### src/rtl/abs_diff_line_feeder.sv
// abs_diff_line_feeder
//   Producer side of the sub-pel line difference stage. Streams BLK_ROWS+2
//   reference rows and BLK_ROWS original rows, keeps a sliding 3-row window
//   and presents registered upper/middle/lower reference rows plus the
//   matching original row, one line per line_valid/line_ready handshake.
//
// Ports
//   clk, rst                    clock (rising edge), async active-high reset
//   start                       one-cycle pulse, begins a block when idle
//   ref_valid/ref_ready/ref_pix reference row stream (pixel 0 in [7:0])
//   org_valid/org_ready/org_in  original row stream
//   line_valid/line_ready       output line handshake
//   cur_upper/middle/lower_pix  reference rows k-1, k, k+1
//   org_pix                     original row aligned with cur_middle_pix
//   line_idx, line_last         index of the presented line, last-line flag
//   busy, done                  block in progress, end-of-block pulse

// One 8-bit pixel column of the window and the output line registers.
module abs_diff_lane #(
  parameter int PIX_W = 8
) (
  input  logic             clk,
  input  logic             rst,
  input  logic             load_w0,
  input  logic             load_w1,
  input  logic             adv,
  input  logic [PIX_W-1:0] ref_px,
  input  logic [PIX_W-1:0] org_px,
  output logic [PIX_W-1:0] upper,
  output logic [PIX_W-1:0] middle,
  output logic [PIX_W-1:0] lower,
  output logic [PIX_W-1:0] org
);
  logic [PIX_W-1:0] w0, w1;

  always_ff @(posedge clk or posedge rst) begin
    if (rst) begin
      w0     <= '0;
      w1     <= '0;
      upper  <= '0;
      middle <= '0;
      lower  <= '0;
      org    <= '0;
    end else if (adv) begin
      // present the window and slide it by one row in the same edge
      upper  <= w0;
      middle <= w1;
      lower  <= ref_px;
      org    <= org_px;
      w0     <= w1;
      w1     <= ref_px;
    end else begin
      if (load_w0) w0 <= ref_px;
      if (load_w1) w1 <= ref_px;
    end
  end
endmodule

module abs_diff_line_feeder #(
  parameter int BLK_ROWS = 8,
  parameter int CNT_W    = $clog2(BLK_ROWS+2)+1
) (
  input  logic        clk,
  input  logic        rst,
  input  logic        start,
  input  logic        ref_valid,
  output logic        ref_ready,
  input  logic [63:0] ref_pix,
  input  logic        org_valid,
  output logic        org_ready,
  input  logic [63:0] org_in,
  output logic        line_valid,
  input  logic        line_ready,
  output logic [63:0] cur_upper_pix,
  output logic [63:0] cur_middle_pix,
  output logic [63:0] cur_lower_pix,
  output logic [63:0] org_pix,
  output logic [5:0]  line_idx,
  output logic        line_last,
  output logic        busy,
  output logic        done
);
  localparam int NUM_LANES = 8;
  localparam int PIX_W     = 8;

  localparam logic [2:0] S_IDLE   = 3'd0;
  localparam logic [2:0] S_PRIME0 = 3'd1;
  localparam logic [2:0] S_PRIME1 = 3'd2;
  localparam logic [2:0] S_RUN    = 3'd3;
  localparam logic [2:0] S_DRAIN  = 3'd4;

  localparam logic [CNT_W-1:0] LAST_CNT = CNT_W'(BLK_ROWS-1);

  logic [2:0]       state;
  logic [CNT_W-1:0] count;
  logic             slot_free, accept, ref_hs, line_hs, load_w0, load_w1;

  logic [NUM_LANES-1:0][PIX_W-1:0] ref_lanes, org_lanes;
  logic [NUM_LANES-1:0][PIX_W-1:0] upper_lanes, middle_lanes, lower_lanes, orgo_lanes;

  // Output register slot can take a new line if empty or being drained now.
  always_comb begin
    slot_free = !line_valid || line_ready;
    ref_ready = 1'b0;
    org_ready = 1'b0;
    case (state)
      S_PRIME0, S_PRIME1: ref_ready = 1'b1;
      S_RUN: begin
        // each ready waits on the partner valid so the streams move jointly
        ref_ready = slot_free && org_valid;
        org_ready = slot_free && ref_valid;
      end
      default: ;
    endcase
  end

  assign ref_hs  = ref_valid && ref_ready;
  assign accept  = (state == S_RUN) && slot_free && ref_valid && org_valid;
  assign line_hs = line_valid && line_ready;
  assign load_w0 = (state == S_PRIME0) && ref_hs;
  assign load_w1 = (state == S_PRIME1) && ref_hs;

  assign ref_lanes = ref_pix;
  assign org_lanes = org_in;

  for (genvar i = 0; i < NUM_LANES; i++) begin : g_lane
    abs_diff_lane #(.PIX_W(PIX_W)) u_lane (
      .clk    (clk),
      .rst    (rst),
      .load_w0(load_w0),
      .load_w1(load_w1),
      .adv    (accept),
      .ref_px (ref_lanes[i]),
      .org_px (org_lanes[i]),
      .upper  (upper_lanes[i]),
      .middle (middle_lanes[i]),
      .lower  (lower_lanes[i]),
      .org    (orgo_lanes[i])
    );
  end

  assign cur_upper_pix  = upper_lanes;
  assign cur_middle_pix = middle_lanes;
  assign cur_lower_pix  = lower_lanes;
  assign org_pix        = orgo_lanes;

  always_ff @(posedge clk or posedge rst) begin
    if (rst) begin
      state      <= S_IDLE;
      count      <= '0;
      line_valid <= 1'b0;
      line_idx   <= '0;
      line_last  <= 1'b0;
      busy       <= 1'b0;
      done       <= 1'b0;
    end else begin
      done <= 1'b0;
      case (state)
        S_IDLE: begin
          if (start) begin
            state <= S_PRIME0;
            busy  <= 1'b1;
            count <= '0;
          end
        end
        S_PRIME0: if (ref_hs) state <= S_PRIME1;
        S_PRIME1: if (ref_hs) state <= S_RUN;
        S_RUN: begin
          if (accept) begin
            line_valid <= 1'b1;
            line_idx   <= 6'(count);
            line_last  <= (count == LAST_CNT);
            count      <= count + CNT_W'(1);
            // the final accept ends intake; count never passes BLK_ROWS
            if (count == LAST_CNT) state <= S_DRAIN;
          end else if (line_hs) begin
            line_valid <= 1'b0;
          end
        end
        S_DRAIN: begin
          if (line_hs && line_last) begin
            line_valid <= 1'b0;
            done       <= 1'b1;
            busy       <= 1'b0;
            state      <= S_IDLE;
          end
        end
        default: state <= S_IDLE;
      endcase
    end
  end
endmodule

### config.mk
export PLATFORM = ihp-sg13g2
export DESIGN_NAME = abs_diff_line_feeder
export DESIGN_NICKNAME = d
export VERILOG_FILES = /design/src/rtl/abs_diff_line_feeder.sv
export SDC_FILE = /design/constraint.sdc
export NUM_CORES = 1
export LEC_CHECK = 0
export ABC_AREA = 1
export ABC_CLOCK_PERIOD_IN_PS = 7700
export BUFFER_PORTS_ARGS = -buffer_cell sg13g2_buf_2
export CORE_UTILIZATION = 49
export DETAILED_ROUTE_END_ITERATION = 10
export PLACE_DENSITY = 0.79
export SLEW_MARGIN = 20
export SYNTH_ARGS = -nofsm -noshare
export SYNTH_HDL_FRONTEND = slang
export SYNTH_SLANG_ARGS = --single-unit
export TNS_END_PERCENT = 30
### constraint.sdc
create_clock -name clk -period 7.7 [get_ports clk]
set_input_delay 0.77 -clock clk [delete_from_list [all_inputs] [get_ports clk]]
set_output_delay 0.77 -clock clk [all_outputs]
set_load 0.05 [all_outputs]
; After elaboration in Yosys (flattened, before gate mapping)
; Index checks and enable logic that the tools add are counted.
[totals]
regBits = 401
input_bits = 134
out_inout_bits = 268
wordCells = 144
[classes]
add_sub_neg = 1
eq_ne = 12
mux = 52
n_reduce_logical = 24
[op_table]
columns = cell, count
row1 = 2-to-1 mux 8 bit, 32
row2 = 2-to-1 mux 3 bit, 6
row3 = case mux 3 bit (5 select lines), 1
row4 = logical AND 1 bit, 10
row5 = 2-to-1 mux 5 bit, 2
row6 = inequality test 2 bit (second input constant), 5
row7 = case mux 5 bit (2 select lines), 1
row8 = nonzero test 2 bit, 5
row9 = AND reduction 3 bit, 3
row10 = 2-to-1 mux 1 bit, 7
row11 = equality test 3 x 2 -> 1 bit (second input constant), 2
row12 = case mux 1 bit (2 select lines), 3
row13 = AND reduction 6 bit, 1
row14 = adder 5 x 1 -> 5 bit (second input constant), 1
row15 = equality test 5 x 3 -> 1 bit (second input constant), 1
row16 = equality test 3 x 1 -> 1 bit (second input constant), 1
row17 = equality test 3 bit (second input constant), 1
row18 = logical NOT 3 bit, 1
row19 = inequality test 3 bit (second input constant), 1
row20 = inequality test 2 x 1 -> 1 bit (second input constant), 1
row21 = AND reduction 2 bit, 1
row22 = OR reduction 2 bit, 1
row23 = logical NOT 1 bit, 1
row24 = logical OR 1 bit, 1

; Logic depth before layout (Yosys ltp)
; Gate-level depths: netlist (run 1).
[depth]
ltp_word = 8
mapped_depth = 12
mapped_depth_nobuf = 8

; Cells and area by module
; A second synthesis (run 1) with hierarchy kept.
[unflattened]
hier_cells = 1426
hier_area_um2 = 29494.9
[modules_own_cells]
columns = mod, instances, cells_each, area_each_um2, seq_area_each_um2
row1 = abs_diff_lane, 8, 164, 3483.6, 2351.5
row2 = abs_diff_line_feeder, 1, 114, 1625.7, 832.8

; Least setup slack after synthesis (run 1)
; OpenSTA, ideal clock, no wires.
[synth_path]
path_kind = input -> output
startpoint = input port line_ready
endpoint = output port org_ready
arrival_time_ns = 1.325
t_required_ns = 6.930
slack_ns = 5.605
stages = 2
n_path_buf = 0
path_cell_list = nor2b_1 nor3_1
[synth_between]
elab_chain_cells = 3
[synth_lines]
columns = item, line_no
row1 = start: declaration, 73  ; input logic line_ready,
row2 = logical OR 1 bit, 103  ; slot_free = !line_valid || line_ready;
row3 = logical AND 1 bit, 111  ; org_ready = slot_free && ref_valid;
row4 = 2-to-1 mux 1 bit, 106  ; case (state)
row5 = end: declaration, 70  ; output logic org_ready,
; No other way between the ends.

; Final worst setup path (run 1)
[layout_path]
startpoint = input port line_ready
endpoint = register g_lane[4].u_lane.w0[1]
[layout_between]
elab_chain_cells = 6
elab_cells_between_ends = 10
classes_between = mux: 2 / reduce/logical: 8
[layout_lines]
columns = item, line_no
row1 = logical OR 1 bit (*), 103
row2 = logical AND 1 bit, 110  ; ref_ready = slot_free && org_valid;
row3 = case mux 1 bit (2 select lines), 106
row4 = logical AND 1 bit, 117  ; assign ref_hs = ref_valid && ref_ready;
row5 = logical AND 1 bit, 120  ; assign load_w0 = (state == S_PRIME0) && ref_hs;
row6 = nonzero test 2 bit (no source line), -
row7 = end signal: assignment, 50  ; w0 <= w1;
row8 = end signal: assignment, 53  ; if (load_w0) w0 <= ref_px;
row9 = end: declaration, 34  ; logic [PIX_W-1:0] w0, w1;
; Every way passes the cells marked *; elsewhere a longest branch is shown, timed or not.
; A chain may end at the register's enable or synchronous reset.

==> run summary, run 1 <==
In this run the power density over the cells is 247 nW/µm². The core region is 59200 µm². At the placement stage, the worst setup path has a slack of 4780 ps. The critical path starts at line_ready. The placed instances occupy a cell area of 33000 µm².

In this run the worst path has a maximum fanout of 8. Summed over all layers, the routed wires come to 57.2 mm. The total track usage came out at 0.0927. The post-layout instance area is 35800 µm², and the number of well taps is 0. Class of the most critical setup path: in2reg. Hold is met by 292 ps.

The fraction of the mapped netlist area in compound gates is 0.0691, and the number of pins exceeding their max-slew limit in the final report is 0. Setup violations remaining at the end of the flow were counted as 0. The placer's final routability congestion estimate came out at 0.586. The clock root buffer master was sg13g2_buf_8. The worst setup path is launched from a primary input. The internal portion of the total power is 6.20 mW. For the worst-skew pair, the clock arrives at the later sink with an insertion delay of 330 ps.

For the number of antenna violations at the first check in global routing, the log shows 0. Once detailed placement completed, the half-perimeter wirelength came to 45.2 mm. The first global-routing pass estimated 87.0 mm of wire. The Metal4 track demand over resource is 0.00110. Across the run, the number of max-cap violations was 0. In this run the worst hold path is classified as reg2reg. The tools report the initial core utilization as 0.498. The full die area is 78600 µm². For this design, the slowest cell found on the critical path is sg13g2_nor2_1. Dividing the synthesized area by the synthesized cell count gives 23.3 µm². Across all setup checks in the final design, the least slack found is 5120 ps. The routed layout has 10779 vias.

Share of post-route cells with drive strength above 1: 0.289. Based on the critical path, the design can be clocked at up to 387 MHz. The floorplan has 64 rows.

For the pin with the worst max-slew slack, the measured transition is 458 ps. The run gives 2790 ps as the data arrival time at the worst-slack endpoint. The critical path contains buffers and inverters numbering 8 combined. Part of the cycle the worst path needs: 0.335.

After detailed routing, the Metal3 layer carries 27.0 mm of wire. For the max-fanout violation count, the log shows 0. The tools report the number of placed cells counting well taps as 1751. The number of distinct standard cells referenced by the synthesized netlist is 25, and the post-CTS setup buffer count is 0. The per-cell via count in the routed design is 5.93. After global routing, the most crowded layer is Metal2. The delay contributed by the slowest stage of the critical path works out to 250 ps. Traced cell by cell, the critical path runs through buf_2 > nor2b_1 > nor3_2 > nand2_1 > buf_1 > inv_1 > nor2_1 > buf_1 > buf_1 > buf_1 > buf_1 > buf_1 > nand2_1 > nand2_1.

The TritonCTS buffer count was 60. The startpoint of the most critical register-to-register path is state[1]$_DFFE_PP0P_. After technology mapping, the gate count stands at 1263. The number of antenna diodes in the final layout is 0. The final total negative setup slack is 0 ps.

During I/O placement, the number of pins put on the boundary was 402. The remaining max-slew budget at the tightest pin is 0.817. The required time at the endpoint of the critical path was 7910 ps.

The detailed-route DRC error count came out at 0. For the share of total power in sequential cells, the log shows 0.510. The mapped cell area is 29500 µm². The run gives 10.6 ps as the final clock skew. The clock passes through at most 3 buffers. The Yosys warning count was 1. The cell occurring most often along the worst timing path is sg13g2_buf_1. TritonCTS built the clock tree.

The area share of and/or/nand/nor cells after synthesis works out to 0.0878. The number of buffers added to fix hold violations after cts is 0. Before antenna repair, the detailed router went through 6 iterations. The hold violation total from the final report is 0, and the reported leakage power is 1760 nW. For the combinational cell fraction of total power, the log shows 0.293. The clock-pin slew on the worst setup and hold paths was 30 ps. The run finished with clean final reports. The top cell family by delay on the critical path was buffers and inverters. Post-CTS repair changed the size of 0 cells. Once layout is complete, the cells apart from fillers number 1818. The die is 280 µm wide.

The xor and xnor area share after synthesis was 0.000492. The tools report the global-route track usage on Metal3 as 0.158. In the final routing, the length of wire on Metal2 measures 29.5 mm.

Sink count of the clock tree: 401. The detailed router finished its first iteration with 522 violations. Entering global routing, the biggest net connects 9 pins.

The number of global-route vias before repair is 12103, and the detailed-route wire length per cell is 31.5 µm. IR analysis of the VDD net gives a maximum drop of 3480 µV. The switching portion of total power came out at 0.300. STA classifies the critical path endpoint as a flip-flop. When the netlist entered floorplanning its net count stood at 1397.

The run gives 0 as the overall overflow remaining after global route. The share of cell area taken by muxes after synthesis came out at 0.121. By area, the combinational part of the netlist is dominated by multiplexers. From bottom edge to top edge, the die measures 280 µm.

The count of buffers from port buffering is 400, and the Metal4 wire length is 770 µm. The run gives 1947 as the final net count. The tools report the clock network fraction of total power as 0.196.

The worst min-delay path startpoint is g_lane[7].u_lane.w0[0]$_DFFE_PP0P_. Once detail routing completed, the nets flagged for antenna violations numbered 0. The utilization after layout is 0.605. The number of register bits inferred by synthesis is 401. The sequential share of the synthesized area is 0.666. The worst path needs 2580 ps of the cycle, external delays included. Setup repair after global routing left no endpoint under its margin. For the switching power summed over all nets, the log shows 2.66 mW. The fraction of Metal2 tracks used by global routing was 0.218. From synthesis to final layout, the design area changed by 21.6%. The H-tree was split into 3 levels. Total power for the finished layout comes to 8.86 mW.
==> cells by family (layout without fill, tap and decap cells) <==
family | Yosys count | count (layout)
mux | 196 | 196
compound gates | 199 | 199
simple gates | 320 | 320
buf+inv | 145 | 700
other cells | 1 | 1
flops | 401 | 401
xor+xnor | 1 | 1
==> worst reg2reg max path: stages (launching register included) <==
cell and delay [ps]:
sg13g2_dfrbpq_1 220, sg13g2_nand3_1 180, sg13g2_nor3_2 130, sg13g2_nand2_1 140, sg13g2_buf_1 170, sg13g2_o21ai_1 220
sg13g2_buf_1 240, sg13g2_buf_1 200, sg13g2_buf_1 230, sg13g2_buf_1 210, sg13g2_buf_1 220, sg13g2_nand2_2 70
sg13g2_o21ai_1 40
==> power by group through the flow <==
stage	clock network (mW)	logic, mW	registers [mW]
2_1_floorplan	0	0.830	5.55
3_3_place_gp	0	2.56	4.52
3_5_place_dp	0	2.61	4.54
4_1_cts	1.75	2.62	4.53
5_1_grt	1.82	2.75	4.60
6_report	1.74	2.60	4.52
==> metal layers <==
layer	part of all wire	vias up
Metal3	0.47	114
Metal1	-	5629
Metal5	0	-
Metal2	0.52	5036
Metal4	0.013	0
==> final timing paths <==
path | to | slack (ps) | cells past startpoint
max | g_lane[4].u_lane.w0[1]$_DFFE_PP0P_ | 5120 | 14
min | g_lane[7].u_lane.w0[0]$_DFFE_PP0P_ | 290 | 2
max reg2reg | g_lane[4].u_lane.w1[1]$_DFFE_PP0P_ | 5300 | 12
min reg2reg | g_lane[7].u_lane.w0[0]$_DFFE_PP0P_ | 290 | 2
max in group asynchronous | g_lane[3].u_lane.upper[6]$_DFFE_PP0P_ | 5260 | 10
min in group asynchronous | g_lane[7].u_lane.lower[4]$_DFFE_PP0P_ | 700 | 2
==> cells in the final DEF (no fill, tap or decap), drive strengths merged <==
cell,Yosys,layout
nand2,220,220
nor3,3,3
inv,75,76
mux2,196,196
a21oi,67,67
nor2b,4,4
nand3b,2,2
dfrbpq,401,401
and2,1,1
a21o,64,64
or2,1,1
xnor2,1,1
nor2,75,75
nand3,12,12
buf,70,624
o21ai,68,68
tielo,1,1
nand2b,2,2
==> synthesized netlist by cell type <==
library cell,instances,area share
sg13g2_nor2_1,75,0.018
sg13g2_buf_1,10,0.0025
sg13g2_nand3_1,12,0.0037
sg13g2_buf_2,2,0.00062
sg13g2_and2_1,1,0.00031
sg13g2_tielo,1,0.00025
sg13g2_nor3_1,2,0.00062
sg13g2_inv_2,1,0.00025
sg13g2_nand2b_1,2,0.00062
sg13g2_xnor2_1,1,0.00049
sg13g2_buf_4,43,0.021
sg13g2_nand3b_1,2,0.00086
sg13g2_or2_1,1,0.00031
sg13g2_dfrbpq_1,401,0.67
sg13g2_mux2_1,196,0.12
sg13g2_o21ai_1,68,0.021
sg13g2_nand2_1,163,0.040
sg13g2_buf_16,7,0.011
sg13g2_nand2_2,57,0.021
sg13g2_nor3_2,1,0.00055
sg13g2_inv_1,74,0.014
sg13g2_a21oi_1,67,0.021
sg13g2_a21o_1,64,0.028
sg13g2_nor2b_1,4,0.0012
sg13g2_buf_8,8,0.0064
==> state kept, by name, indices dropped and copies added (netlist names) <==
| register | cells |
|---|---|
| busy | 1 |
| count | 5 |
| done | 1 |
| g_lane.u_lane.lower | 64 |
| g_lane.u_lane.middle | 64 |
| g_lane.u_lane.org | 64 |
| g_lane.u_lane.upper | 64 |
| g_lane.u_lane.w0 | 64 |
| g_lane.u_lane.w1 | 64 |
| line_idx | 5 |
| line_last | 1 |
| line_valid | 1 |
| state | 3 |
==> final cells by class <==
class,count,area [µm²]
fillers,2782,23400
flip-flops and latches,401,19600
multi-input cells,716,8200
repair buffers,558,4780
clock buffers,66,2800
inverters,75,412
tie cells,1,7.26
clock inverters,1,5.44
No activity file was read; power rests on OpenSTA's default activity.
==> run 2, diff against run 1 <==
--- a/config.mk
+++ b/config.mk
@@ -5,12 +5,12 @@
 export SDC_FILE = /design/constraint.sdc
 export NUM_CORES = 1
 export LEC_CHECK = 0
-export ABC_AREA = 1
-export ABC_CLOCK_PERIOD_IN_PS = 7700
+export ABC_AREA = 0
+export ABC_CLOCK_PERIOD_IN_PS = 2500
 export BUFFER_PORTS_ARGS = -buffer_cell sg13g2_buf_2
-export CORE_UTILIZATION = 49
+export CORE_UTILIZATION = 54
 export DETAILED_ROUTE_END_ITERATION = 10
-export PLACE_DENSITY = 0.79
+export PLACE_DENSITY = 0.82
 export SLEW_MARGIN = 20
 export SYNTH_ARGS = -nofsm -noshare
 export SYNTH_HDL_FRONTEND = slang
==> constraint.sdc (replaced) <==
create_clock -name clk -period 2.5 [get_ports clk]
set_input_delay 0.25 -clock clk [delete_from_list [all_inputs] [get_ports clk]]
set_output_delay 0.25 -clock clk [all_outputs]
set_load 0.05 [all_outputs]
==> run 2 against run 1 <==
Against the previous run:
- synthesized cell count fell by 10%
- power increased to 3.1 times the previous value
- combinational power grew to 3.2 times the previous value
- critical path type is now reg2reg
- critical endpoint is now g_lane[7].u_lane.lower[0]$_DFFE_PP0P_
- largest power group unchanged
- highest routed layer unchanged
==> run summary, run 2 <==
The layout has 2295 filler cells. The mapped cell area is 29200 µm². Entering global routing, the biggest net connects 9 pins. The worst setup path is launched from a flip-flop. The repair_antennas step left the layout with diodes totalling 0. Post-CTS setup buffer count: 0. The combinational cell fraction of total power is 0.296, and the die extent in y is 267 µm.

At the pin with the least slew margin, the transition time is 533 ps. The first global-routing pass estimated 87.2 mm of wire. The switching portion of total power was 0.303; the number of well taps was 0. The internal portion of the total power is 19.3 mW. After global routing the overflow that remains totals 0. The logs give 0 for the number of antenna violations at the first check in global routing and 0 for the number of routed nets with antenna violations. Input and output buffers added on the ports amount to 400.

In this run the number of H-tree levels came out at 3. Setup total negative slack on the finished layout was measured at 0 ps. The number of pins exceeding their max-slew limit in the final report is 0, and the achievable clock frequency is 539 MHz. The sink count of the clock tree is 401. The logs give 2060 ps for the data arrival time at the worst-slack endpoint and 61 for the cell row count. Measured along the x axis, the die boundary spans 267 µm. For the TritonCTS buffer count, the log shows 60. The flow ran to the end, and the final reports show no timing, DRC or antenna violations. In this run the worst setup path begins at state[1]$_DFFE_PP0P_. The root buffer cell chosen for the clock tree is sg13g2_buf_8. In the final layout, flip-flops and latches occupy 19600 µm². The part of the cycle the worst path needs came out at 0.742.

The class of the most critical setup path is reg2reg. After synthesis, the netlist uses 30 different library cells. The die covers 71500 µm². The tools report the violation count after the first detailed-route iteration as 480. The number of nets in the synthesized netlist is 1266. After clock tree synthesis, the clock-pin slew on the worst setup and hold paths is 30 ps. Across the routed clock network, the largest skew measured is 14.7 ps.

In this run the deepest clock path goes through 3 buffers. The logs give 0 for the hold violation total from the final report and 330 ps for the clock network latency to the later pin of the worst-skew pair. The logs give 57.6 mm for the routed wire length and 0.510 for the share of total power in sequential cells. The reported leakage power came out at 1430 nW.

The number of register bits inferred by synthesis works out to 401. The worst hold path begins at org_in[12]. The sequential share of the synthesized area is 0.673. For the detailed-route DRC error count, the log shows 0. The multi-input combinational cells in the finished layout cover a total of 7660 µm². The count of cells resized by post-cts repair came out at 0. The run gives 1 as the Yosys warning count.

For the detailed-route via count, the log shows 10370. Setup repair after global routing left no endpoint under its margin. After clock tree synthesis, the flow added hold-fix buffers numbering 0. For the detailed-placement wirelength estimate, the log shows 45.2 mm. The Metal4 wire length is 962 µm. Wire segments on Metal3 add up to 25.8 mm in the final route.

Detailed-route wire length per cell: 34.0 µm. The most common cell after layout, fill and taps aside was sg13g2_buf_2. The number of global-route vias before repair was 11384; the length of routed wiring on Metal2 was 30.9 mm. For the worst setup path, the data required time is 2700 ps. Relative to the synthesized area, the layout overhead comes to 21.5%. In the synthesized netlist the dominant register cell turns out to be sg13g2_dfrbpq_1.

The portion of synthesized cell area occupied by the leading cell type works out to 0.673. TritonCTS built the clock tree. Shortest period the worst path allows: 1860 ps. The tools report the max-fanout violation count as 0. Kind of end point of the critical path: a flip-flop. Among all cell types in the netlist, the one instantiated most often is sg13g2_dfrbpq_1. The startpoint of the most critical register-to-register path was state[1]$_DFFE_PP0P_.

By count the netlist is led by sg13g2_dfrbpq_1, sg13g2_mux2_1, sg13g2_o21ai_1. The final net count was 1826; the per-cell via count in the routed design was 6.11. For the utilization after layout, the log shows 0.663. For this design the ratio of total power to cell area is 782 nW/µm². In this run the power spent charging and discharging nets is 8.39 mW. By area the synthesized netlist is led by sg13g2_dfrbpq_1, sg13g2_mux2_1, sg13g2_o21ai_1, sg13g2_a22oi_1, sg13g2_buf_8.

The largest voltage drop on the vdd net was 11000 µV. The total track usage was 0.103; the remaining max-slew budget at the tightest pin was 0.788. Routability-driven placement finished with a final weighted congestion of 0.569.

Of all nets on the critical path, the largest fanout is 8. The most area-hungry cell type in the Yosys netlist is sg13g2_dfrbpq_1. For the core region area, the log shows 53500 µm². The logs give 0.194 for the clock network fraction of total power and 0 for the count of maximum capacitance violations. The top cell types in the final layout, fill and taps aside, are sg13g2_buf_2, sg13g2_dfrbpq_1, sg13g2_mux2_1. The run gives 0.546 as the initial core utilization.

Class of the worst hold path: in2reg. The iteration count of the initial detailed-routing pass was 7. 402 I/O pins were placed. Synthesis handed over a netlist of 1132 instances. Each instance of the synthesized netlist takes up on average 25.8 µm². Setup violations remaining at the end of the flow were counted as 0. Share of post-route cells with drive strength above 1: 0.286.
==> run 2: cell types whose count changed after synthesis, sizes merged, moves of 2 or more <==
cell    previous run  this run
a21o              64         1
a22oi              0        65
mux2             196       259
buf               70        74
o21ai             68       140
nand3             12         7
and3               0         2
nand2            220        71
a21oi             67        10
nor4               0         2
nor2              75         4
a221oi             0         2
nand4              0         2
==> run 2: area by class of cell <==
cell class | count | area share
Clock inverter | 1 | 0.000153
Tie cell | 1 | 0.000205
Clock buffer | 66 | 0.0789
Inverter | 75 | 0.0117
Multi-Input combinational cell | 581 | 0.216
Timing Repair Buffer | 572 | 0.139
Sequential cell | 401 | 0.554
==> run 2: critical path, stage by stage, from the launching register on <==
cell             delay (ps)
sg13g2_dfrbpq_1         290
sg13g2_nand2_2          130
sg13g2_nor4_2           340
sg13g2_buf_1            260
sg13g2_buf_1            240
sg13g2_buf_1            250
sg13g2_mux2_1           210
==> run 2: power by group through the flow <==
stage	registers, mW	clock network (mW)	logic, mW
after detailed placement	14.2	0	8.24
after global placement	14.1	0	8.07
final	14.1	5.38	8.20
after floorplan	17.2	0	2.74
after global routing	14.4	5.62	8.66
after CTS	14.2	5.41	8.27
==> run 2: kinds of logic after synthesis <==
| kind of cell | synth area share |
|---|---|
| compound gates | 0.0722 |
| buf+inv | 0.0642 |
| flops | 0.673 |
| mux | 0.161 |
| other cells | 0.000249 |
| simple gates | 0.0292 |
==> run 2: per-layer routing <==
layer	track usage	part of all wire
Metal5	0	0
Metal4	0.00263	0.017
Metal3	0.164	0.45
Metal2	0.253	0.54
==> run 2: through the flow <==
stage               std cells  hold WS [ps]  area [µm²]  total power [mW]  setup slack (ps)
floorplan                1132           281       29200              20.0               311
global placement         1630           272       32700              22.2               642
CTS                      1697          70.9       35500              27.8               655
global route             1697          61.7       35500              28.7               503
detailed placement       1630           277       32700              22.4               607
finish                   1697           107       35500              27.7               644
==> run 2: worst paths after layout <==
kind,to,slack [ps],depth (start not counted)
setup reg to reg,g_lane[7].u_lane.lower[0]$_DFFE_PP0P_,640,6
hold reg to reg,g_lane[0].u_lane.upper[7]$_DFFE_PP0P_,280,2
max in group asynchronous,g_lane[6].u_lane.middle[4]$_DFFE_PP0P_,1460,6
min in group asynchronous,g_lane[7].u_lane.lower[2]$_DFFE_PP0P_,310,3
setup / recovery,g_lane[7].u_lane.lower[0]$_DFFE_PP0P_,640,6
hold / removal,g_lane[1].u_lane.org[4]$_DFFE_PP0P_,110,2
==> run 3, diff against run 2 <==
--- a/config.mk
+++ b/config.mk
@@ -6,11 +6,11 @@
 export NUM_CORES = 1
 export LEC_CHECK = 0
 export ABC_AREA = 0
-export ABC_CLOCK_PERIOD_IN_PS = 2500
+export ABC_CLOCK_PERIOD_IN_PS = 1640
 export BUFFER_PORTS_ARGS = -buffer_cell sg13g2_buf_2
-export CORE_UTILIZATION = 54
+export CORE_UTILIZATION = 48
 export DETAILED_ROUTE_END_ITERATION = 10
-export PLACE_DENSITY = 0.82
+export PLACE_DENSITY = 0.77
 export SLEW_MARGIN = 20
 export SYNTH_ARGS = -nofsm -noshare
 export SYNTH_HDL_FRONTEND = slang
==> constraint.sdc (replaced) <==
create_clock -name clk -period 1.64 [get_ports clk]
set_input_delay 0.164 -clock clk [delete_from_list [all_inputs] [get_ports clk]]
set_output_delay 0.164 -clock clk [all_outputs]
set_load 0.05 [all_outputs]
==> run 3 against run 2 <==
Against the previous run:
- sequential power up 53%
- clock power grew 53%
- clock skew down 5.7 ps
- core utilization down 4.6 points
- sequential cell count unchanged
- design area is 3.7% higher
- sequential share of layout area fell by 2.0 points
- non-clock buffer count grew 85
- count of clock-buffer cells in the layout unchanged
==> run summary, run 3 (synthesis results as in run 2) <==
The flow ran to the end, and the final reports show no timing, DRC or antenna violations. The number of global-route vias before repair is 11797. The worst hold path depth was 2; the clock-pin slew on the worst setup and hold paths was 30 ps. The count of buffers from port buffering works out to 400.

The kind of end point of the critical path was a flip-flop. Type of element launching the critical path: a flip-flop. For this block, the routed nets add up to 60.6 mm of wire. The critical path starts at state[1]$_DFFE_PP0P_. The run gives 29.7 mW as the internal power.

Using the TritonRoute via totals, the vias-per-cell ratio works out to 6.07. Across all register-to-register paths, the minimum setup slack is 120 ps. The number of antenna diodes in the final layout is 0.

The most common cell after layout, fill and taps aside is sg13g2_buf_2. For this run, the post-layout net count is 1911. The worst-case IR drop observed on VDD is 10700 µV.

The shortest period the worst path allows was 1520 ps; the overall overflow remaining after global route was 0. The tools report the endpoint of the lowest-slack register-to-register path as g_lane[7].u_lane.lower[5]$_DFFE_PP0P_. The run gives 0 as the hold violation total from the final report. The routed design uses 27.1 mm of Metal3 wire. After filler insertion, the fill cell instance count of the layout stands at 2658. Part of the cycle the worst path needs: 0.928. Slew of the pin with the lowest slew margin: 330 ps. STA puts the critical path data arrival time at 1730 ps.

Sink count of the clock tree: 401. For the final routed database, the setup TNS stands at 0 ps. The critical path contains buffers and inverters numbering 4 combined. In this run the vertical extent of the chip is 282 µm.

For the clock network fraction of total power, the log shows 0.193. TritonCTS built the clock tree. The logs give 59600 µm² for the core region area and 8.95 ps for the final clock skew. In this design, the stage delay of the slowest critical-path cell is 280 ps. In this run the worst path has a maximum fanout of 8.

The cell row count is 64. Dividing the detail-routed wire length by the instance count gives 34.0 µm. After detailed routing, the number of remaining DRC violations is 0. The run gives 330 ps as the clock network latency to the later pin of the worst-skew pair.

Multi-input logic area: 7660 µm². The total track usage is 0.0970. The tools report the combinational cell fraction of total power as 0.301.

The signal on the critical path passes through nand2_2 > nor4_2 > buf_8 > buf_8 > buf_1 > buf_2 > mux2_1. For the final worst slack, the log shows 118 ps. Detailed routing inserted a total of 10811 vias.

Summing all flip-flop and latch instances after layout gives 19600 µm². The worst register-to-register path begins at state[1]$_DFFE_PP0P_. For this block, wires on Metal2 add up to 32.7 mm.

Terminating pin of the worst hold path: g_lane[6].u_lane.org[0]$_DFFE_PP0P_. The cell occurring most often along the worst timing path is sg13g2_buf_8. Measured along the x axis, the die boundary spans 282 µm. The analysis attributes to cell leakage a power of 1770 nW. The worst min-delay path startpoint was org_in[48]. Final hold analysis gives a worst-case slack of 30.1 ps. For this block, the initial DRC count from the detailed router was 488.

For the number of pins exceeding their max-slew limit in the final report, the log shows 0. Number of cell instances on the worst register-to-register path: 7. For the achievable clock frequency, the log shows 657 MHz. Pin placement for this block handled 402 I/O pins. The share of total power in sequential cells came out at 0.507.

At the end of routability-driven placement, the weighted congestion stood at 0.603. The clock root buffer master is sg13g2_buf_8. Area growth from synthesis to layout: 26.0%.

The count of nets left with antenna violations once routing finished came out at 0. The global-route wire length before repair is 90.5 mm, and the setup slack after placement is 64.8 ps. Setup repair after global routing left no endpoint under its margin. For this run, the detailed router's first-pass iteration total came to 5. The max-fanout violation count is 0, and the number of antenna violations at the first check in global routing is 0. For this design, the slowest cell found on the critical path is sg13g2_dfrbpq_1. STA puts the critical path data required time at 1850 ps.

By startpoint and endpoint, the worst setup path is classified as reg2reg. For the deepest level of the CTS H-tree, the log shows 3. The switching portion of total power came out at 0.303.

The share of post-route cells with drive strength above 1 is 0.293. The initial core utilization was 0.490; the full die area was 79300 µm². The HPWL after detailed placement is 46.2 mm. No sink is reached through more buffers than the 3 on the longest clock path. The power per cell area works out to 1160 nW/µm².

The tool flagged a number of max-cap violations equal to 0. Leaving out fill and tap cells, the most frequent cells in the layout are sg13g2_buf_2, sg13g2_dfrbpq_1, sg13g2_mux2_1. Counting the buffers created by CTS gives 60.

The number of setup violations in the final report is 0. The logs give 12.9 mW for the switching power summed over all nets and 9 for the maximum number of pins on one net before global-route repair. Grouping stages by cell kind, the critical path spends the most delay in buffers and inverters. The flow inserted 0 tap cells. For the remaining max-slew budget at the tightest pin, the log shows 0.868. In the detailed route, the total length drawn on Metal4 is 782 µm. The tightest min-delay check is of the in2reg type.
run 3: power by group through the flow:
stage	Sequential [mW]	Combinational, mW	Clock, mW
global placement	21.5	12.5	0
CTS	21.6	12.8	8.27
finish	21.6	12.8	8.21
detailed placement	21.6	12.7	0
global route	22.0	13.5	8.61
floorplan	26.2	4.17	0
run 3: metal layers:
| metal | part of all wire | vias up | global-route usage |
|---|---|---|---|
| Metal5 | 0 | - | 0 |
| Metal4 | 0.013 | 0 | 0.00194 |
| Metal3 | 0.45 | 118 | 0.155 |
| Metal2 | 0.54 | 5108 | 0.240 |
| Metal1 | - | 5585 | - |
run 3: per-stage QoR:
stage | instance area (µm²) | power (mW) | std cells | utilization
floorplan | 29200 | 30.4 | 1132 | -
global placement | 33200 | 34.0 | 1664 | 0.557
detailed placement | 33200 | 34.4 | 1666 | 0.557
CTS | 36700 | 42.7 | 1775 | 0.615
global route | 36800 | 44.1 | 1782 | 0.617
finish | 36800 | 42.6 | 1782 | 0.617
run 3: worst max-delay path by stage:
stage                                                 end  slack [ps]  cells after the start
global route           g_lane[7].u_lane.w0[5]$_DFFE_PP0P_          10                      8
detailed placement  g_lane[7].u_lane.lower[5]$_DFFE_PP0P_          60                      8
finish              g_lane[7].u_lane.lower[5]$_DFFE_PP0P_         120                      7
floorplan                                busy$_DFFE_PP0P_         390                      1
global placement    g_lane[4].u_lane.lower[0]$_DFFE_PP0P_         220                      7
CTS                 g_lane[7].u_lane.lower[5]$_DFFE_PP0P_          80                      7
run 3: timing repair:
action / in CTS / in global routing
endpoints found under the setup margin: 0 / 9
hold buffers: 42 / 6
setup buffers: 0 / 1
hold endpoints to repair: 42 / 6
gates resized for setup: 0 / 0
run 3: cell type report:
| type | instances | area share |
|---|---|---|
| Clock inverter | 1 | 0.000148 |
| Timing Repair Buffer | 657 | 0.169 |
| Tie cell | 1 | 0.000197 |
| Clock buffer | 66 | 0.0761 |
| Sequential cell | 401 | 0.534 |
| Inverter | 75 | 0.0114 |
| Multi-Input combinational cell | 581 | 0.208 |
